$ cat src/rtl/rob_commit_if.sv
// ROB head-window bus between the reorder buffer and the commit stage.
// master = ROB side (drives slots/empty), slave = commit side (drives pop).
interface rob_commit_if #(
    parameter int DATA_W  = 32,
    parameter int ENTRY_W = 2*DATA_W+7
);
    logic [3:0]         slot_valid;
    logic [ENTRY_W-1:0] slot_data [4];
    logic               rob_empty;
    logic               consume;
    logic [1:0]         consume_count;

    modport master (
        output slot_valid,
        output slot_data,
        output rob_empty,
        input  consume,
        input  consume_count
    );

    modport slave (
        input  slot_valid,
        input  slot_data,
        input  rob_empty,
        output consume,
        output consume_count
    );
endinterface

$ cat src/rtl/rob_commit.sv
// In-order commit stage: retires up to two ROB head entries per cycle.
// Ports: clock/reset_n, rob (slave bus), rf_* write ports, flush/epc, retired_count.
module rob_commit #(
    parameter int DATA_W  = 32,
    parameter int ENTRY_W = 2*DATA_W+7
) (
    input  logic              clock,
    input  logic              reset_n,
    rob_commit_if.slave       rob,
    output logic [1:0]        rf_we,
    output logic [4:0]        rf_waddr [2],
    output logic [DATA_W-1:0] rf_wdata [2],
    output logic              flush,
    output logic [DATA_W-1:0] epc,
    output logic [31:0]       retired_count
);

    typedef enum logic [1:0] {
        RUN   = 2'd0,
        FLUSH = 2'd1,
        DRAIN = 2'd2
    } state_t;

    state_t state, state_n;

    // Decoded fields of the two oldest slots
    logic              v0, v1;
    logic              x0, x1;
    logic              we0, we1;
    logic [4:0]        rd0, rd1;
    logic [DATA_W-1:0] res0, res1;
    logic [DATA_W-1:0] pc0, pc1;

    assign v0   = rob.slot_valid[0];
    assign v1   = rob.slot_valid[1];
    assign x0   = rob.slot_data[0][ENTRY_W-1];
    assign x1   = rob.slot_data[1][ENTRY_W-1];
    assign we0  = rob.slot_data[0][ENTRY_W-2];
    assign we1  = rob.slot_data[1][ENTRY_W-2];
    assign rd0  = rob.slot_data[0][ENTRY_W-3 -: 5];
    assign rd1  = rob.slot_data[1][ENTRY_W-3 -: 5];
    assign res0 = rob.slot_data[0][2*DATA_W-1:DATA_W];
    assign res1 = rob.slot_data[1][2*DATA_W-1:DATA_W];
    assign pc0  = rob.slot_data[0][DATA_W-1:0];
    assign pc1  = rob.slot_data[1][DATA_W-1:0];

    // Only the two oldest slots can commit; deeper slots are ignored
    logic unused_ok;
    assign unused_ok = ^{rob.slot_valid[3:2],
                         rob.slot_data[2],
                         rob.slot_data[3]};

    logic [1:0]        popped;
    logic [1:0]        n_commit;
    logic              go_exc;
    logic [DATA_W-1:0] exc_pc;

    always_comb begin
        popped   = 2'd0;
        n_commit = 2'd0;
        go_exc   = 1'b0;
        exc_pc   = '0;
        state_n  = state;
        unique case (state)
            RUN: begin
                if (v0 && x0) begin
                    popped = 2'd1;
                    go_exc = 1'b1;
                    exc_pc = pc0;
                end else if (v0 && v1 && x1) begin
                    // older entry retires, faulting one is dropped
                    popped   = 2'd2;
                    n_commit = 2'd1;
                    go_exc   = 1'b1;
                    exc_pc   = pc1;
                end else if (v0 && v1) begin
                    popped   = 2'd2;
                    n_commit = 2'd2;
                end else if (v0) begin
                    popped   = 2'd1;
                    n_commit = 2'd1;
                end
                if (go_exc) state_n = FLUSH;
            end
            FLUSH: state_n = DRAIN;
            DRAIN: if (rob.rob_empty) state_n = RUN;
            default: state_n = RUN;
        endcase
    end

    assign rob.consume       = reset_n && (popped != 2'd0);
    assign rob.consume_count = (popped == 2'd0) ? 2'd0 : popped - 2'd1;

    // Port write enables; r0 writes are dropped
    logic wr0_raw, wr1, wr0;

    assign wr0_raw = (n_commit != 2'd0) && we0 && (rd0 != 5'd0);
    assign wr1     = (n_commit == 2'd2) && we1 && (rd1 != 5'd0);
    // Same rd on both ports: the younger result is the architectural one
    assign wr0     = wr0_raw && !(wr1 && (rd0 == rd1));

    always_ff @(posedge clock or negedge reset_n) begin
        if (!reset_n) begin
            state <= RUN;
        end else begin
            state <= state_n;
        end
    end

    always_ff @(posedge clock or negedge reset_n) begin
        if (!reset_n) begin
            rf_we       <= 2'b00;
            rf_waddr[0] <= '0;
            rf_waddr[1] <= '0;
            rf_wdata[0] <= '0;
            rf_wdata[1] <= '0;
        end else begin
            rf_we       <= {wr1, wr0};
            rf_waddr[0] <= wr0 ? rd0  : 5'd0;
            rf_wdata[0] <= wr0 ? res0 : '0;
            rf_waddr[1] <= wr1 ? rd1  : 5'd0;
            rf_wdata[1] <= wr1 ? res1 : '0;
        end
    end

    always_ff @(posedge clock or negedge reset_n) begin
        if (!reset_n) begin
            flush         <= 1'b0;
            epc           <= '0;
            retired_count <= '0;
        end else begin
            flush         <= go_exc;
            retired_count <= retired_count + 32'(n_commit);
            if (go_exc) epc <= exc_pc;
        end
    end

endmodule

$ cat src/flat_wrapper.sv
// flat-port wrapper written by rule: the top's interface ports become plain ports
module rob_commit_flat 
#(
    parameter int DATA_W  = 32,
    parameter int ENTRY_W = 2*DATA_W+7
)
  (clock, reset_n, rf_we, rf_waddr, rf_wdata, flush, epc, retired_count, rob_slot_valid, rob_slot_data, rob_rob_empty, rob_consume, rob_consume_count);
  rob_commit_if #(.DATA_W(DATA_W), .ENTRY_W(ENTRY_W)) rob_i ();
  input  logic clock;
  input  logic reset_n;
  output logic [1:0] rf_we;
  output logic [4:0] rf_waddr[2];
  output logic [DATA_W-1:0] rf_wdata[2];
  output logic flush;
  output logic [DATA_W-1:0] epc;
  output logic [31:0] retired_count;
  input wire logic [$bits(rob_i.slot_valid)-1:0] rob_slot_valid;
  input wire logic [$bits(rob_i.slot_data)-1:0] rob_slot_data;
  input wire logic [$bits(rob_i.rob_empty)-1:0] rob_rob_empty;
  output wire logic [$bits(rob_i.consume)-1:0] rob_consume;
  output wire logic [$bits(rob_i.consume_count)-1:0] rob_consume_count;
  assign rob_i.slot_valid = rob_slot_valid;
  assign rob_i.slot_data = {>>{rob_slot_data}};
  assign rob_i.rob_empty = rob_rob_empty;
  assign rob_consume = rob_i.consume;
  assign rob_consume_count = rob_i.consume_count;
  rob_commit #(.DATA_W(DATA_W), .ENTRY_W(ENTRY_W)) u_core (.clock(clock), .reset_n(reset_n), .rob(rob_i), .rf_we(rf_we), .rf_waddr(rf_waddr), .rf_wdata(rf_wdata), .flush(flush), .epc(epc), .retired_count(retired_count));
endmodule
$ cat config.mk
export PLATFORM = asap7
export DESIGN_NAME = rob_commit_flat
export DESIGN_NICKNAME = d
export VERILOG_FILES = /design/src/rtl/rob_commit_if.sv /design/src/rtl/rob_commit.sv /design/src/flat_wrapper.sv
export SDC_FILE = /design/constraint.sdc
export NUM_CORES = 1
export LEC_CHECK = 0
export BUFFER_PORTS_ARGS = -buffer_cell BUFx4_ASAP7_75t_R
export CORE_MARGIN = 1
export CORE_UTILIZATION = 30
export CORNER = WC
export CTS_BUF_LIST = BUFx2_ASAP7_75t_R
export CTS_CLUSTER_SIZE = 30
export DETAILED_ROUTE_END_ITERATION = 8
export PLACE_DENSITY_LB_ADDON = 0.12
export SYNTH_ARGS = -nofsm -noshare
export SYNTH_HDL_FRONTEND = slang
export SYNTH_SLANG_ARGS = --single-unit
$ cat constraint.sdc
# times in ps, capacitances in fF
create_clock -name clock -period 890 [get_ports clock]
set_clock_uncertainty 20 [all_clocks]
set_input_delay 44.5 -clock clock [delete_from_list [all_inputs] [get_ports clock]]
set_output_delay 44.5 -clock clock [all_outputs]
set_load 5 [all_outputs]
==> flow_metrics.tcl, run 1 <==
set metrics [dict create \
    die_area_sq_um 369 \
    firstDrtPassIters 4 \
    n_antenna_cell 0 \
    htreeDepth 4 \
    postLayoutCoreUtil_pct 56.2 \
    dpl.hpwl_mm 1.74 \
    grt_use_total_pct 8.03 \
    dr_wl_m4_um 379 \
    crit_top_cell "INVx1" \
    routed_wl_mm 2.66 \
    fin_crit_sh_pct 84.3 \
    syn_area_per_cell_sq_um 0.161 \
    critPathKind "reg2reg" \
    layout_commonest_cell "BUFx2" \
    rsz0062_at_grt "false" \
    required_ps 969 \
    hold_buffers 228 \
    cts_tree "built" \
    tns_ps 0 \
    crit_path_cell_trace "AND3x1, AND2x2, INVx1, OR3x1, FAx1, INVx1, OR4x1, OR4x2, OR5x1, XNOR2x1" \
    worstSetupStartpointType "flip-flop" \
    dpl_worst_slack_ps 151 \
    ir_worst_vdd_mv 1.13 \
    path_clk_slew_ps 63 \
    worst_path_max_delay_cell "DFFASRHQNx1" \
    instances_no_fill 1602 \
    start_util_pct 30.4 \
    p_leak_nw 2110 \
    vias_per_cell 5.37 \
    holdCritPathClass "in2async" \
    grt_pass1_wl_mm 3.74 \
    vias 8607 \
    cp_max_fo 9 \
    max_freq_mhz 1330 \
    critical_path.top_delay_family "simple AND/OR/NAND/NOR gates" \
    arrival_ps 830 \
    m2_length_um 967 \
    slew_viol_final 0 \
    num-fill-cells 1533 \
    synthCells 554 \
    power_density_mw_per_mm2 2290 \
    port_buffers 289 \
    ys_types 26 \
    grt-ovfl-total 0 \
    die_y_um 19.2 \
    core_area_sq_um 292 \
    ant_nets 0 \
    setup_ws_ps 139 \
    clk_path_buf_depth 2 \
    ys_warn_count 1 \
    drive_above_1_share_pct 64.1 \
    synth_area_sq_um 88.9 \
    clk_latency_ps 129 \
    outcome "finished, final reports clean" \
    die_w_um 19.2 \
    num_rows 63 \
    placed_cells 1096 \
    endpoint_kind "flip-flop" \
    cts.sinks 143 \
    period_minus_slack_ps 751 \
    grt_pass1_vias 7305 \
    io_pins 435 \
    routabilityCongestion 0.532 \
    tightest_slew_ps 203 \
    cts_setup_buffers 0 \
    wl_m3_mm 1.22 \
    yosys_register_bits 143 \
    cpPeakStageDelay_ps 111 \
    maxCapViolCount 0 \
    grt_max_degree 52 \
    final_cell_mix "496 x BUFx2, 288 x BUFx4, 149 x INVx1" \
    drtIter0Drc 199 \
    cts_buffers 17 \
    final_nets 1755 \
    root_buffer "BUFx2" \
    setup_violations 0 \
    wl_per_cell_um 1.66 \
    finalHoldViolations 0 \
    post-route-drc-count 0 \
    slew_headroom_pct 36.7 \
    synth.yosys.seq_area_share_pct 61.0 \
    path_buf_inv 2 \
    area_growth_pct 84.6 \
]
area by class of cell:
class                      count  area [sq um]  share of cell area, %
timing repair buffer         770          64.8                   39.4
tap                          126          3.67                   2.24
multi-input combinational    238          26.4                   16.1
clock inverter                14         0.977                  0.595
tie                          144          6.30                   3.84
sequential                   143          54.2                   33.0
clock buffer                  18          1.31                  0.799
inverter                     149          6.52                   3.97
worst paths after layout:
kind	slack, ps	startpoint	endpoint	cells after the start
worst max-delay path	139	u_core.state[0]$_DFFE_PN0P_	u_core.retired_count[20]$_DFF_PN0_	10
worst min-delay path	10	reset_n	u_core.retired_count[25]$_DFF_PN0_	6
worst max register to register	139	u_core.state[0]$_DFFE_PN0P_	u_core.retired_count[20]$_DFF_PN0_	10
worst min register to register	80	u_core.retired_count[31]$_DFF_PN0_	u_core.retired_count[31]$_DFF_PN0_	2
max in group asynchronous	616	reset_n	u_core.rf_wdata[57]$_DFF_PN0_	7
min in group clock	19	rob_slot_data[221]	u_core.epc[8]$_DFFE_PN0P_	5
through the flow:
stage               instance area, sq um  hold slack [ps]  power (mW)
finish                               164             9.52       0.375
global route                         164             2.04       0.392
CTS                                  146            -72.6       0.352
detailed placement                   127             39.0       0.266
global placement                     127             39.8       0.266
floorplan                           95.1            -3.75       0.211
metal layers:
metal	up-vias	global-route usage [%]	share of wire [%]
M4	120	5.00	14
M1	3383	-	-
M6	0	0	0
M5	0	2.58	3.8
M2	4512	17.7	36
M3	592	14.6	46
M7	-	0	0
flip-flops by register name, summed over array words and instances (netlist names):
signal	flops
u_core.rf_wdata	64
u_core.epc	32
u_core.retired_count	32
u_core.rf_waddr	10
u_core.rf_we	2
u_core.state	2
u_core.flush	1
power by group:
part	internal (mW)	leakage (nW)	switching [mW]
logic	0.0895	1790	0.0768
clock network	0.0207	30.8	0.0538
registers	0.125	290	0.00759
cell usage after synthesis:
master         n  area share (%)
AND2x2        75             7.4
NAND2x1        1           0.098
OR4x2          5            0.66
AND5x1         1            0.13
NOR2x1         2            0.20
FAx1           1            0.23
OAI21x1        4            0.52
OR5x1          6            0.79
AND4x1         3            0.34
AO21x1         1           0.098
OA21x2        32             3.7
XNOR2x2       29             5.2
XNOR2x1        4            0.79
BUFx2         21             1.7
NAND3x1        1            0.18
AND3x1        11             1.1
AO221x1       32             5.2
OR4x1          7            0.80
BUFx6f         1            0.16
DFFASRHQNx1  143              61
INVx1        149             7.3
OR2x4          1            0.13
OR2x2          2            0.20
OR3x1         20             2.0
TIELOx1        1           0.049
TIEHIx1        1           0.049
kinds of logic (layout without fill, tap and decap cells):
kind of cell             after synthesis  count (layout)  share of synthesized area, %
buffers and inverters                171             951                          9.21
XOR/XNOR                              33              33                          6.02
flip-flops                           143             143                          61.0
AND/OR/NAND/NOR                      135             135                          14.0
adder cells (fa/ha/maj)                1               1                         0.230
AO/OA/AOI/OAI                         69              69                          9.54
other                                  2             144                        0.0984
worst register-to-register path: stages (launching register included):
cell and delay [ps]:
DFFASRHQNx1 111, AND3x1 70, AND2x2 55, INVx1 24, OR3x1 53, FAx1 56
INVx1 33, OR4x1 88, OR4x2 102, OR5x1 87, XNOR2x1 23
No activity file was read; power rests on OpenSTA's default activity.
==> run 2, diff against run 1 <==
Settings changed: ABC_AREA set to 1.
Clock period 890 ps to 720 ps, I/O delays scaled along.
==> flow_metrics.tcl, run 2 <==
set metrics [dict create \
    grt_pass1_wl_mm 4.26 \
    die_y_um 20.8 \
    max_freq_mhz 1510 \
    vias 9536 \
    tightest_slew_ps 260 \
    firstDrtPassIters 3 \
    path_clk_slew_ps 63 \
    setup_ws_ps 58.4 \
    slew_headroom_pct 18.7 \
    largest_reg_flops 64 \
    start_util_pct 30.3 \
    crit_start "u_core.state[1]$_DFFE_PN0P_" \
    final_nets 1950 \
    synth.yosys.seq_area_share_pct 51.3 \
    required_ps 806 \
    routabilityCongestion 0.544 \
    num_rows 69 \
    grt-ovfl-total 0 \
    cts.sinks 143 \
    synthCells 728 \
    ys_types 32 \
    async_flop_share_pct 100 \
    num-fill-cells 1871 \
    dpl_worst_slack_ps 38.9 \
    outcome "finished, final reports clean" \
    die_w_um 20.8 \
    tns_ps 0 \
    placed_area_sq_um 144 \
    grt_pass1_vias 8379 \
    clk_path_buf_depth 2 \
    arrival_ps 747 \
    worst-r2r-cell-count 12 \
    timing.rr.start "u_core.state[1]$_DFFE_PN0P_" \
    die_area_sq_um 432 \
    clk_latency_ps 132 \
    final_cell_mix "523 x BUFx2, 288 x BUFx4, 196 x INVx1" \
    largest-register "u_core.rf_wdata" \
    n_antenna_cell 0 \
    port_buffers 289 \
    cts_buffers 17 \
    p_leak_nw 2320 \
    setup_violations 0 \
    routed_wl_mm 2.91 \
    synth_most_common_cell "INVx1" \
    ir_worst_vdd_mv 1.12 \
    slew_viol_final 0 \
    synth-main-ff-cell "DFFASRHQNx1" \
    synth_area_leaders "DFFASRHQNx1 51%, INVx1 8.1%, NOR2x1 5.9%" \
    drtIter0Drc 98 \
    critPathKind "reg2reg" \
    dpl.hpwl_mm 1.94 \
    reg.largest.list "u_core.rf_wdata (64), u_core.epc (32), u_core.retired_count (32)" \
    syn_area_per_cell_sq_um 0.145 \
    grt_max_degree 73 \
    core_area_sq_um 349 \
    htreeDepth 4 \
    cp_max_fo 5 \
    postLayoutCoreUtil_pct 52.4 \
    cts_tree "built" \
    synth_area_sq_um 106 \
    netlist_top_cells_count "196 x INVx1, 143 x DFFASRHQNx1, 71 x NOR2x1" \
    endpoint_kind "flip-flop" \
    worstSetupStartpointType "flip-flop" \
    period_minus_slack_ps 662 \
    root_buffer "BUFx2" \
    timing.rr.end "u_core.retired_count[31]$_DFF_PN0_" \
    yosys_register_bits 143 \
    wl_per_cell_um 1.61 \
    grt_use_total_pct 7.79 \
    vias_per_cell 5.27 \
    maxCapViolCount 0 \
    post-route-drc-count 0 \
    area_growth_pct 72.8 \
    io_pins 435 \
    p_total_mw 0.600 \
    crit_end "u_core.retired_count[31]$_DFF_PN0_" \
    ys_warn_count 1 \
    synth_top_area_share_pct 51.3 \
    synth_top_area_cell "DFFASRHQNx1" \
    ant_nets 0 \
    rsz0062_at_grt "false" \
    rrSetupSlack_ps 58 \
    power_density_mw_per_mm2 3280 \
    layout_commonest_cell "BUFx2" \
    cts_resized 0 \
    finalHoldViolations 0 \
    holdCritPathClass "in2reg" \
    fin_crit_sh_pct 91.9 \
    drive_above_1_share_pct 56.1 \
    postLayoutCellArea_sq_um 183 \
]
-- run 2: cell count changes after synthesis, sizes merged, moves of 11 or more --
| cell | delta |
|---|---|
| XNOR2 | -31 |
| XOR2 | +31 |
| OR4 | -11 |
| AO21 | +65 |
| OA21 | -31 |
| NAND2 | +23 |
| NOR3 | +37 |
| NOR2 | +76 |
| OR3 | -19 |
| AO221 | -32 |
| AND3 | +39 |
| AND2 | -28 |
| INV | +48 |
-- run 2: worst min path at each step --
stage | from | endpoint | slack, ps | cells past startpoint
floorplan | reset_n | u_core.epc[0]$_DFFE_PN0P_ | -12 | 0
global placement | reset_n | u_core.retired_count[30]$_DFF_PN0_ | 20 | 1
detailed placement | reset_n | u_core.retired_count[30]$_DFF_PN0_ | 20 | 1
CTS | rob_slot_data[211] | u_core.rf_waddr[4]$_DFF_PN0_ | -73 | 3
global route | rob_slot_data[249] | u_core.rf_wdata[36]$_DFF_PN0_ | 0.3 | 7
finish | rob_slot_data[212] | u_core.retired_count[1]$_DFF_PN0_ | 14 | 7
-- run 2: logic make-up (layout without fill, tap and decap cells) --
| group | count (synthesis) | after routing | share of synthesized area (%) |
|---|---|---|---|
| flops | 143 | 143 | 51.3 |
| simple gates | 251 | 251 | 26.6 |
| compound gates | 72 | 72 | 6.11 |
| fa+ha+maj | 1 | 1 | 0.193 |
| other cells | 2 | 144 | 0.0827 |
| buf+inv | 226 | 1026 | 10.8 |
| xor+xnor | 33 | 33 | 5.00 |
-- run 2: area by class of cell --
type | instances | area (sq um) | area share [%]
clock inverter | 12 | 1.28 | 0.702
tap | 138 | 4.02 | 2.20
timing repair buffer | 798 | 66.8 | 36.6
inverter | 197 | 8.63 | 4.72
multi-input combinational | 357 | 40.1 | 21.9
clock buffer | 19 | 1.39 | 0.758
sequential | 143 | 54.2 | 29.7
tie | 144 | 6.30 | 3.45
-- run 2: metal layers --
layer,routed length (um),up-vias,GRT usage [%]
M5,122,0,2.47
M4,309,157,4.56
M1,-,3846,-
M3,1420,481,15.0
M2,1060,5052,16.4
M6,0,0,0
M7,0,-,0
-- run 2: timing repair --
action                     4_1_cts  5_1_grt
setup buffers                    0        4
hold buffers                   264      233
hold endpoints to repair       253       77
setup endpoints to repair        0        2
-- run 2: report_power, final --
part	total [mW]	switching (mW)	leakage (nW)	internal, mW
Combinational	0.298	0.147	1990	0.149
Clock	0.101	0.0727	35.4	0.0286
Sequential	0.200	0.0234	294	0.177
Total	0.600	0.243	2320	0.355
-- run 2: metrics by stage --
step | instances | hold slack (ps)
finish | 1808 | 13.8
global route | 1808 | 0.336
CTS | 1571 | -73.0
detailed placement | 1276 | 20.0
global placement | 1276 | 20.5
floorplan | 870 | -12.2
-- run 2: critical path: stages (launching register included) --
cell and delay [ps]:
DFFASRHQNx1 129, NAND3x1 62, INVx1 39, AND3x1 37
NAND2x1 27, FAx1 71, INVx1 35, NOR2x1 27
INVx1 27, NOR2x1 43, NAND2x1 38, NOR2x1 27
XOR2x2 50
==> run 3, diff against run 2 <==
Settings changed: BUFFER_PORTS_ARGS -buffer_cell BUFx4_ASAP7_75t_R to unset, DONT_BUFFER_PORTS set to 1, MAX_ROUTING_LAYER set to M5, RECOVER_POWER set to 50.
==> flow_metrics.tcl, run 3 (synthesis results as in run 2) <==
set metrics [dict create \
    wl_per_cell_um 1.85 \
    start_util_pct 30.3 \
    outcome "finished with violations" \
    p_leak_nw 1650 \
    die_y_um 20.8 \
    hp-start "rob_slot_data[257]" \
    power_density_mw_per_mm2 3490 \
    max_freq_mhz 1490 \
    cts_buffers 17 \
    n_antenna_cell 0 \
    largest_reg_flops 64 \
    dr_wl_m4_um 282 \
    core_area_sq_um 349 \
    reg.largest.list "u_core.rf_wdata (64), u_core.epc (32), u_core.retired_count (32)" \
    fin_crit_sh_pct 93.1 \
    crit_start "u_core.state[1]$_DFFE_PN0P_" \
    firstDrtPassIters 4 \
    hold_buffers 205 \
    grt_pass1_wl_mm 3.79 \
    holdCritPathClass "in2reg" \
    critPathKind "reg2reg" \
    placed_cells 986 \
    ir_worst_vdd_mv 0.922 \
    rsz0062_at_grt "false" \
    worst-r2r-cell-count 12 \
    cts.sinks 143 \
    finalHoldViolations 71 \
    placed_area_sq_um 114 \
    top_layer "M5" \
    worst_hold_slack_ps -54.6 \
    period_minus_slack_ps 671 \
    grt_use_total_pct 9.27 \
    path_clk_slew_ps 67 \
    worstSetupStartpointType "flip-flop" \
    postLayoutCellArea_sq_um 150 \
    rrSetupSlack_ps 49 \
    tns_ps 0 \
    setup_violations 0 \
    cts_tree "built" \
    timing.rr.start "u_core.state[1]$_DFFE_PN0P_" \
    endpoint_kind "flip-flop" \
    clk_path_buf_depth 2 \
    vias_per_cell 5.57 \
    drive_above_1_share_pct 45.1 \
    violations "negative hold slack, max-slew violations" \
    grt_max_degree 144 \
    hold_end "u_core.rf_wdata[44]$_DFF_PN0_" \
    cp_max_fo 5 \
    instances_no_fill 1472 \
    hold_path_depth 5 \
    slew_viol_final 148 \
    htreeDepth 4 \
    num_rows 69 \
    grt-ovfl-total 0 \
    maxCapViolCount 0 \
    cts_setup_buffers 0 \
    tightest_slew_ps 345 \
    timing.rr.end "u_core.retired_count[31]$_DFF_PN0_" \
    clk_latency_ps 134 \
    final_nets 1614 \
    port_buffers 0 \
    ant_nets 0 \
    die_w_um 20.8 \
    m2_length_mm 1.02 \
    routed_wl_mm 2.72 \
    dpl.hpwl_mm 1.78 \
    final_cell_mix "476 x BUFx2, 195 x INVx1, 143 x DFFASRHQNx1, 143 x TIEHIx1, 71 x NOR2x1" \
    drtIter0Drc 198 \
    largest-register "u_core.rf_wdata" \
    area_growth_pct 41.6 \
    grt_pass1_vias 7086 \
    p_total_mw 0.523 \
    layout_commonest_cell "BUFx2" \
    required_ps 807 \
    io_pins 435 \
    routabilityCongestion 0.586 \
    post-route-drc-count 0 \
    arrival_ps 757 \
    die_area_sq_um 432 \
    vias 8204 \
    wl_m3_mm 1.27 \
    slew_headroom_pct -7.79 \
    root_buffer "BUFx2" \
]
[run 3: cell count changes in the layout (fill, tap and decap cells not counted), moves of 3 or more]
| cell | before | now |
|---|---|---|
| INVx4 | 2 | 5 |
| INVx2 | 1 | 6 |
| BUFx2 | 523 | 476 |
| INVx3 | 5 | 1 |
| BUFx4 | 288 | 1 |
[run 3: critical path, cell delays in order (launching register included)]
cell         delay, ps
DFFASRHQNx1        127
NAND3x1             61
INVx1               45
AND3x1              41
NAND2x1             27
FAx1                75
INVx1               35
NOR2x1              27
INVx1               27
NOR2x1              43
NAND2x1             38
NOR2x1              27
XOR2x2              51
[run 3: how the worst max path moves through the flow]
stage	slack, ps	endpoint	cells after the start
2_1_floorplan	103	u_core.retired_count[28]$_DFF_PN0_	10
3_3_place_gp	53	u_core.retired_count[31]$_DFF_PN0_	12
3_5_place_dp	52	u_core.retired_count[31]$_DFF_PN0_	12
4_1_cts	40	u_core.retired_count[28]$_DFF_PN0_	10
5_1_grt	11	u_core.retired_count[31]$_DFF_PN0_	12
6_report	49	u_core.retired_count[31]$_DFF_PN0_	12
[run 3: layout make-up]
class | count | area (sq um)
clock buffer | 17 | 1.24
clock inverter | 14 | 1.37
fill | 1897 | 199
inverter | 197 | 8.65
multi-input combinational | 357 | 40.1
sequential | 143 | 54.2
tap | 138 | 4.02
tie | 144 | 6.30
timing repair buffer | 462 | 33.9
[run 3: metal layers]
layer / up-vias / global-route usage, %
M7: - / -
M6: 0 / -
M5: 0 / 3.00
M4: 169 / 3.59
M3: 480 / 13.0
M2: 4380 / 15.6
M1: 3175 / -
[run 3: where the power goes]
group / leakage, nW / total, mW / switching [mW] / internal [mW]
Combinational: 1320 / 0.223 / 0.135 / 0.0866
Clock: 34.2 / 0.0988 / 0.0721 / 0.0266
Sequential: 294 / 0.201 / 0.0244 / 0.177
[run 3: through the flow]
stage | setup slack (ps) | util [%] | hold slack, ps
floorplan | 103 | - | -12.2
global placement | 52.9 | 32.6 | -8.01
detailed placement | 52.3 | 32.6 | -8.28
CTS | 40.3 | 37.7 | -118
global route | 10.7 | 42.9 | -75.2
finish | 49.4 | 42.9 | -54.6
